<file path="src/rtl/fir_seq_pkg.sv">
// rtl/fir_seq_pkg.sv - shared types and constants for the FIR/UART sequencer
// Contents: sequencer state enum, byte width, result byte-count helper.
package fir_seq_pkg;

    localparam int BYTE_W = 8;

    typedef enum logic [2:0] {
        IDLE  = 3'd0,
        LOW   = 3'd1,
        START = 3'd2,
        WAIT  = 3'd3,
        SEND  = 3'd4
    } state_t;

    // Number of UART bytes needed to carry an out_width-bit result.
    function automatic int calc_out_bytes(input int out_width);
        return (out_width + BYTE_W - 1) / BYTE_W;
    endfunction

endpackage

</file>
<file path="src/rtl/fir_seq_tx_shifter.sv">
// rtl/fir_seq_tx_shifter.sv - byte-serializing shift register for the FIR result
// Ports:
//   clk, rst    clock, asynchronous active-high reset
//   load        capture load_data and restart the byte index at 0
//   load_data   OUT_BYTES*8-bit result, already sign-extended
//   advance     shift right one byte and bump the index
//   tx_byte     current low byte of the shift register
//   last        index points at the final byte
module fir_seq_tx_shifter
    import fir_seq_pkg::*;
#(
    parameter int OUT_BYTES = 5
) (
    input  logic                        clk,
    input  logic                        rst,
    input  logic                        load,
    input  logic [OUT_BYTES*BYTE_W-1:0] load_data,
    input  logic                        advance,
    output logic [BYTE_W-1:0]           tx_byte,
    output logic                        last
);

    localparam int SHW   = OUT_BYTES * BYTE_W;
    localparam int IDX_W = (OUT_BYTES > 1) ? $clog2(OUT_BYTES) : 1;

    logic [SHW-1:0]   shift_q, shift_d;
    logic [IDX_W-1:0] idx_q, idx_d;

    always_comb begin
        shift_d = shift_q;
        idx_d   = idx_q;
        if (load) begin
            shift_d = load_data;
            idx_d   = '0;
        end else if (advance) begin
            shift_d = shift_q >> BYTE_W;
            idx_d   = idx_q + IDX_W'(1);
        end
    end

    always_ff @(posedge clk or posedge rst) begin
        if (rst) begin
            shift_q <= '0;
            idx_q   <= '0;
        end else begin
            shift_q <= shift_d;
            idx_q   <= idx_d;
        end
    end

    assign tx_byte = shift_q[BYTE_W-1:0];
    assign last    = (idx_q == IDX_W'(OUT_BYTES - 1));

endmodule

</file>
<file path="src/rtl/fir_uart_sequencer.sv">
// rtl/fir_uart_sequencer.sv - sequences UART byte pairs into FIR runs and streams results back
// Optional feature macro: FIR_SEQ_TIMEOUT_EN (WAIT-state result timeout).
// Ports:
//   clk, rst                 clock, asynchronous active-high reset
//   rx_data, rx_valid        received byte strobe
//   fir_in, fir_valid        sample and one-cycle start pulse to the FIR core
//   fir_out, fir_out_valid   FIR result and its strobe
//   tx_data, tx_valid, tx_ready  result bytes to the transmitter, LSB first
//   busy                     any state other than IDLE
//   overrun                  pulse: a received byte was dropped
//   timeout                  pulse: FIR result did not arrive in time (0 without the macro)
module fir_uart_sequencer
    import fir_seq_pkg::*;
#(
    parameter int WIDTH     = 16,
    parameter int OUT_WIDTH = 38,
    parameter int LENGTH    = 64,
    parameter int TIMEOUT   = LENGTH + 8
) (
    input  logic                 clk,
    input  logic                 rst,
    input  logic [BYTE_W-1:0]    rx_data,
    input  logic                 rx_valid,
    output logic [WIDTH-1:0]     fir_in,
    output logic                 fir_valid,
    input  logic [OUT_WIDTH-1:0] fir_out,
    input  logic                 fir_out_valid,
    output logic [BYTE_W-1:0]    tx_data,
    output logic                 tx_valid,
    input  logic                 tx_ready,
    output logic                 busy,
    output logic                 overrun,
    output logic                 timeout
);

    localparam int OUT_BYTES = calc_out_bytes(OUT_WIDTH);
    localparam int SHW       = OUT_BYTES * BYTE_W;

    state_t            state_q, state_d;
    logic [BYTE_W-1:0] sample_lo_q, sample_lo_d;
    logic [WIDTH-1:0]  fir_in_q, fir_in_d;
    logic              fir_valid_q, tx_valid_q, busy_q;
    logic              overrun_q, overrun_d;
    logic              sh_load, sh_advance, sh_last;
    logic [SHW-1:0]    load_data;
    logic              timeout_hit;

    // Signed cast makes the padding bits of the top byte copies of the sign bit.
    assign load_data = SHW'($signed(fir_out));

`ifdef FIR_SEQ_TIMEOUT_EN
    localparam int CNT_W = $clog2(TIMEOUT + 1);

    logic [CNT_W-1:0] wait_cnt_q, wait_cnt_d;
    logic             timeout_q;

    // Counter is zero outside WAIT, so it is already clear on entry.
    always_comb begin
        wait_cnt_d = '0;
        if (state_q == WAIT) begin
            wait_cnt_d = wait_cnt_q + CNT_W'(1);
        end
    end

    // A result arriving on the limit cycle takes priority over the timeout.
    assign timeout_hit = (state_q == WAIT) && !fir_out_valid &&
                         (wait_cnt_q == CNT_W'(TIMEOUT - 1));

    always_ff @(posedge clk or posedge rst) begin
        if (rst) begin
            wait_cnt_q <= '0;
            timeout_q  <= 1'b0;
        end else begin
            wait_cnt_q <= wait_cnt_d;
            timeout_q  <= timeout_hit;
        end
    end

    assign timeout = timeout_q;
`else
    assign timeout_hit = 1'b0;
    assign timeout     = 1'b0;
`endif

    always_comb begin
        state_d     = state_q;
        sample_lo_d = sample_lo_q;
        fir_in_d    = fir_in_q;
        sh_load     = 1'b0;
        sh_advance  = 1'b0;
        overrun_d   = 1'b0;
        unique case (state_q)
            IDLE: begin
                if (rx_valid) begin
                    sample_lo_d = rx_data;
                    state_d     = LOW;
                end
            end
            LOW: begin
                // fir_in only changes when a full sample is assembled.
                if (rx_valid) begin
                    fir_in_d = WIDTH'({rx_data, sample_lo_q});
                    state_d  = START;
                end
            end
            START: begin
                overrun_d = rx_valid;
                state_d   = WAIT;
            end
            WAIT: begin
                overrun_d = rx_valid;
                if (fir_out_valid) begin
                    sh_load = 1'b1;
                    state_d = SEND;
                end else if (timeout_hit) begin
                    state_d = IDLE;
                end
            end
            SEND: begin
                overrun_d = rx_valid;
                if (tx_valid_q && tx_ready) begin
                    sh_advance = 1'b1;
                    if (sh_last) begin
                        state_d = IDLE;
                    end
                end
            end
            default: state_d = IDLE;
        endcase
    end

    // Strobe outputs are registered from the next state so they line up with it.
    always_ff @(posedge clk or posedge rst) begin
        if (rst) begin
            state_q     <= IDLE;
            sample_lo_q <= '0;
            fir_in_q    <= '0;
            fir_valid_q <= 1'b0;
            tx_valid_q  <= 1'b0;
            busy_q      <= 1'b0;
            overrun_q   <= 1'b0;
        end else begin
            state_q     <= state_d;
            sample_lo_q <= sample_lo_d;
            fir_in_q    <= fir_in_d;
            fir_valid_q <= (state_d == START);
            tx_valid_q  <= (state_d == SEND);
            busy_q      <= (state_d != IDLE);
            overrun_q   <= overrun_d;
        end
    end

    fir_seq_tx_shifter #(
        .OUT_BYTES (OUT_BYTES)
    ) u_tx_shifter (
        .clk       (clk),
        .rst       (rst),
        .load      (sh_load),
        .load_data (load_data),
        .advance   (sh_advance),
        .tx_byte   (tx_data),
        .last      (sh_last)
    );

    assign fir_in    = fir_in_q;
    assign fir_valid = fir_valid_q;
    assign tx_valid  = tx_valid_q;
    assign busy      = busy_q;
    assign overrun   = overrun_q;

endmodule

</file>
<file path="config.mk">
export PLATFORM = asap7
export DESIGN_NAME = fir_uart_sequencer
export DESIGN_NICKNAME = d
export VERILOG_FILES = /design/src/rtl/fir_seq_pkg.sv /design/src/rtl/fir_seq_tx_shifter.sv /design/src/rtl/fir_uart_sequencer.sv
export SDC_FILE = /design/constraint.sdc
export NUM_CORES = 1
export LEC_CHECK = 0
export BUFFER_PORTS_ARGS = -buffer_cell BUFx3_ASAP7_75t_R
export CELL_PAD_IN_SITES_DETAIL_PLACEMENT = 0
export CELL_PAD_IN_SITES_GLOBAL_PLACEMENT = 2
export CORE_MARGIN = 1
export CORE_UTILIZATION = 35
export CORNER = TC
export CTS_BUF_LIST = BUFx16f_ASAP7_75t_R
export CTS_CLUSTER_DIAMETER = 5
export DETAILED_ROUTE_END_ITERATION = 6
export PLACE_DENSITY = 0.88
export SLEW_MARGIN = 5
export SYNTH_ARGS = -nofsm -noshare
export SYNTH_HDL_FRONTEND = slang
export SYNTH_SLANG_ARGS = --single-unit
</file>
<file path="constraint.sdc">
# times in ps, capacitances in fF
create_clock -name clk -period 310 [get_ports clk]
set_input_delay 15.5 -clock clk [delete_from_list [all_inputs] [get_ports clk]]
set_output_delay 15.5 -clock clk [all_outputs]
set_load 1 [all_outputs]
</file>
# After elaboration in Yosys (flattened, before gate mapping)
# Cells that the tools add are included.
word_totals:
  inputBits: 51
  register_bits: 74
classes:
  n_eq_ne: 7
  mux: 15
  n_reduce_logical: 7
  n_addsub: 1
ops:
  columns: ["op", "n"]
  rows:
  - ["two-way mux 40 bit", 2]
  - ["two-way mux 3 bit", 7]
  - ["one-hot mux 3 bit (5 select lines)", 1]
  - ["== test 3 x 2 -> 1 bit (second input constant)", 3]
  - ["== test 3 bit (second input constant)", 3]
  - ["two-way mux 1 bit", 5]
  - ["AND reduction 2 bit", 2]
  - ["adder 3 x 1 -> 3 bit (second input constant)", 1]
  - ["== test 3 x 1 -> 1 bit (second input constant)", 1]
  - ["logical NOT 3 bit", 1]
  - ["nonzero test 3 bit", 1]
  - ["OR reduction 3 bit", 1]
  - ["nonzero test 2 bit", 1]
  - ["logical AND 1 bit", 1]

# Longest topological paths before layout
logic_depth:
  word_depth: 5
  depth_mapped: 8
  ltp_nobuf: 5

# By module
# From an unflattened synthesis, not the netlist that was laid out.
hier_totals:
  cells_unflattened: 356
  area_unflattened_um2: 52.896
modules_own_cells:
  columns: ["mod", "cells_per_inst", "seq_area_each_um2", "area_per_inst_um2", "instances"]
  rows:
  - ["fir_seq_tx_shifter", 227, 16.300, 32.863, 1]
  - ["fir_uart_sequencer", 129, 11.372, 20.033, 1]

# Worst setup path before layout
# Ideal clock, no wire load.
synth_timing:
  path_type: "register -> register"
  startpoint: "register state_q[2]"
  endpoint: "register fir_in_q[0], in the netlist fir_in[0]"
  stages_incl_launch_ff: 9
  setup_ps: 18.8
  required_ps: 291.2
  synth_period_minus_slack_ps: 252.2
  arrival_ps: 233.4
  slack_ps: 57.8
  cell_sequence: "DFFASRHQNx1 -> BUFx3 -> NAND2x1 -> OR3x1 -> BUFx2 -> INVx3 -> BUFx3 -> NAND2x1 -> OA21x2"
synth_via:
  elab_chain_len: 2
synth_rtl:
  columns: ["element", "line", "rtl"]
  rows:
  - ["start: declaration", "fir_uart_sequencer.sv:39", "state_t state_q, state_d;"]
  - ["start signal: assignment", "fir_uart_sequencer.sv:143", "state_q <= state_d;"]
  - ["== test 3 x 1 -> 1 bit", "fir_uart_sequencer.sv:92", "unique case (state_q)"]
  - ["AND reduction 2 bit (no source line)", null, null]
  - ["end signal: assignment", "fir_uart_sequencer.sv:145", "fir_in_q <= fir_in_d;"]
  - ["end: declaration", "fir_uart_sequencer.sv:41", "logic [WIDTH-1:0] fir_in_q, fir_in_d;"]
# Every way passes these cells.
# A chain may end at the register's enable or synchronous reset.

# Final worst setup path
layout_timing:
  startpoint: "register state_q[0]"
  endpoint: "register u_tx_shifter.idx_q[0]"
layout_via:
  elab_chain_len: 3
layout_rtl:
  columns: ["element", "line", "rtl"]
  rows:
  - ["== test 3 x 2 -> 1 bit or == test 3 bit (tied branches)", "fir_uart_sequencer.sv:92", null]
  - ["two-way mux 1 bit", "fir_uart_sequencer.sv:92", null]
  - ["two-way mux 3 bit or nonzero test 2 bit (tied branches)", null, null]
  - ["end signal: assignment", "fir_seq_tx_shifter.sv:47", "idx_q <= idx_d;"]
  - ["end: declaration", "fir_seq_tx_shifter.sv:27", "logic [IDX_W-1:0] idx_q, idx_d;"]
# Parallel ways exist; a longest one is shown, timed or not.

==> out/summary.txt <==
Synth top area share: 55.82%
Area Overhead vs Synth: 35.74%
Antenna-violating nets left: 0
Die height: 13.74 um
Setup Viol. Count Final: 0
Fraction of layout cells with a size suffix above 1: 38.48%
Startpoint types: flop
Gate Count Post-Synth: 310
H-tree Lvls: 3
WS Path Type: flop to flop
Chip width: 13.74 um
Number of placement rows: 43
GRT overflow: 0
Largest net degree at the start of global routing: 45
Most frequent cells in the layout: BUFx3, DFFASRHQNx1, TIEHIx1, INVx1, BUFx2
Clock transition at the registers of the reported paths: 11 ps
Worst rel slew slack: 61.58%
Core Region: 135.4 um^2
Post-Route Setup TNS: 0 ps
Required time worst endpoint: 337 ps
Critical path capture point type: flop
Drt wl/cell: 1.513 um
Hpwl dp: 622.4 um
Post-Syn Area per Cell: 0.1555 um^2
Cell area after synthesis: 48.22 um^2
Final Cell Area: 65.45 um^2
Fin crit period: 273.7 ps
First-pass GRT wire length: 1.464 mm
Placed inst area: 58.47 um^2
Placed cell count: 521
Top post-synthesis cells by area: DFFASRHQNx1, AO221x1, INVx1, NOR2x1, OA21x2
DR pass1 iterations: 4
Power Total: 1.282 mW
Max-cap violations: 0
RePlAce Congestion: 0.5350
Clock sink count: 71
Max VDD drop: 0.004913 V
Worst R2R Setup Slack: 36 ps
Hold WS: 6.684 ps
Crit-path max FO: 32
Total GRT Usage: 6.046%
Sequential area share after synthesis: 55.82%
Vias in the first global route: 3139
Buffers on Ports: 78
Fin cells: 585
Latest clock arrival within the worst-skew pair: 46 ps
Number of buffers created by CTS: 9
Slew Viols, Final: 0
Vias per inst: 5.656
IO Count: 80
Routed wire length: 885 um
Antenna cells: 0
CTS tree: built
Most common cell after layout, fill and taps aside: BUFx3
Worst Skew: 3.147 ps
Worst Path Arrival: 301 ps
DRC: 0
Clock buffer depth: 2
P_leak: 44.72 nW
PwrDens: 19590 nW/um^2
Min-delay worst type: primary input to flop
FMAX: 3653 MHz
Post_cts resized: 0
Total Nets Final: 545
Slew @ Worst Pin: 122.9 ps
Yosys reg bits: 71
Synth Warn #: 1
DRT iter0 DRCs: 125
RSZ-0062 raised after global routing: false
Leading area contributor after synthesis: DFFASRHQNx1
Root Buffer: BUFx16f
Starting density of the core: 35.61%
Fin crit share: 88.30%
Via Count: 3309
Die ar.: 188.7 um^2
Post-synthesis cell type count: 28
Final Hold Viols: 0
Status: finished, final reports clean
-- synth_stat cells --
cell type	n
TIELOx1	1
OAI21x1	2
BUFx12f	3
DFFASRHQNx1	71
NAND2x2	1
INVx3	1
AO221x1	32
AO21x1	2
NOR2x1	31
OA21x2	26
OR4x1	1
TIEHIx1	1
INVx1	64
AND4x1	2
BUFx4f	1
AO22x1	6
BUFx2	20
XNOR2x2	2
BUFx3	2
XOR2x2	1
AND2x4	1
AND2x2	4
NAND2x1	19
BUFx6f	1
AND3x1	2
OR3x1	3
OR2x2	9
OR5x1	1
-- final timing paths --
kind                            cells after the start                              endpoint                        from
worst min-delay path                                3  u_tx_shifter.shift_q[36]$_DFFE_PP0P_                 fir_out[36]
worst max register to register                      5     u_tx_shifter.idx_q[0]$_DFFE_PP0P_        state_q[0]$_DFF_PP0_
worst min register to register                      2                 fir_in[2]$_DFFE_PP0P_  sample_lo_q[2]$_DFFE_PP0P_
max in group asynchronous                           4                  state_q[2]$_DFF_PP0_                         rst
worst max-delay path                                5     u_tx_shifter.idx_q[0]$_DFFE_PP0P_        state_q[0]$_DFF_PP0_
min in group asynchronous                           3                 fir_in[8]$_DFFE_PP0P_                         rst
-- cell type report --
| cell class | count | area (um^2) |
|---|---|---|
| Fill cell | 718 | 69.97 |
| Timing Repair Buffer | 130 | 10.85 |
| Sequential cell | 71 | 26.91 |
| Multi-Input combinational cell | 145 | 15.66 |
| Clock buffer | 9 | 2.887 |
| Clock inverter | 7 | 0.5978 |
| Inverter | 65 | 2.887 |
| Tie cell | 72 | 3.149 |
| Tap cell | 86 | 2.508 |
-- power breakdown --
group / switching [mW] / internal (mW) / leakage (nW) / total [mW]
registers: 0.0765 / 0.438 / 12.3 / 0.515
clock network: 0.126 / 0.209 / 5.29 / 0.336
logic: 0.192 / 0.240 / 27.1 / 0.432
total: 0.394 / 0.888 / 44.7 / 1.28
-- sequential cells by signal, indices dropped and copies added, names as in the netlist --
| register | count |
|---|---|
| overrun | 1 |
| busy | 1 |
| fir_valid | 1 |
| state_q | 3 |
| sample_lo_q | 8 |
| fir_in | 16 |
| u_tx_shifter.shift_q | 38 |
| u_tx_shifter.idx_q | 3 |
-- layer usage --
metal  GRT usage (%)  wire, um  up-vias
M7                 0         0        -
M1                 -         -     1287
M4             1.727        69       63
M2             12.92       336     1752
M6                 0         0        0
M5             3.780        63        0
M3             11.51       416      207
-- critical path, stage by stage, from the launching register on --
cell	delay [ps]
DFFASRHQNx1	82
NAND2x2	24
OR3x1	41
BUFx10	39
XOR2x2	42
AND2x2	19
-- cell families (layout without fill, tap and decap cells) --
kind of cell           after synthesis  count (layout)  share of synthesized area (%)
AND/OR/NAND/NOR                     74              74                          13.82
AO/OA/AOI/OAI                       68              68                          17.66
buffers and inverters               92             211                          11.52
flip-flops                          71              71                          55.82
XOR/XNOR                             3               3                         0.9979
other                                2              72                         0.1814
-- stage by stage --
step                utilization (%)  worst slack (ps)
floorplan                         -             57.83
detailed placement            43.17             45.38
finish                        48.33             36.26
global route                  48.33             30.26
global placement              43.17             47.13
CTS                           48.33             42.20
-- what timing repair did --
item,in CTS,in global routing
setup buffers,0,0
hold buffers,48,0
hold endpoints to repair,75,0
No activity file was read; power rests on OpenSTA's default activity.
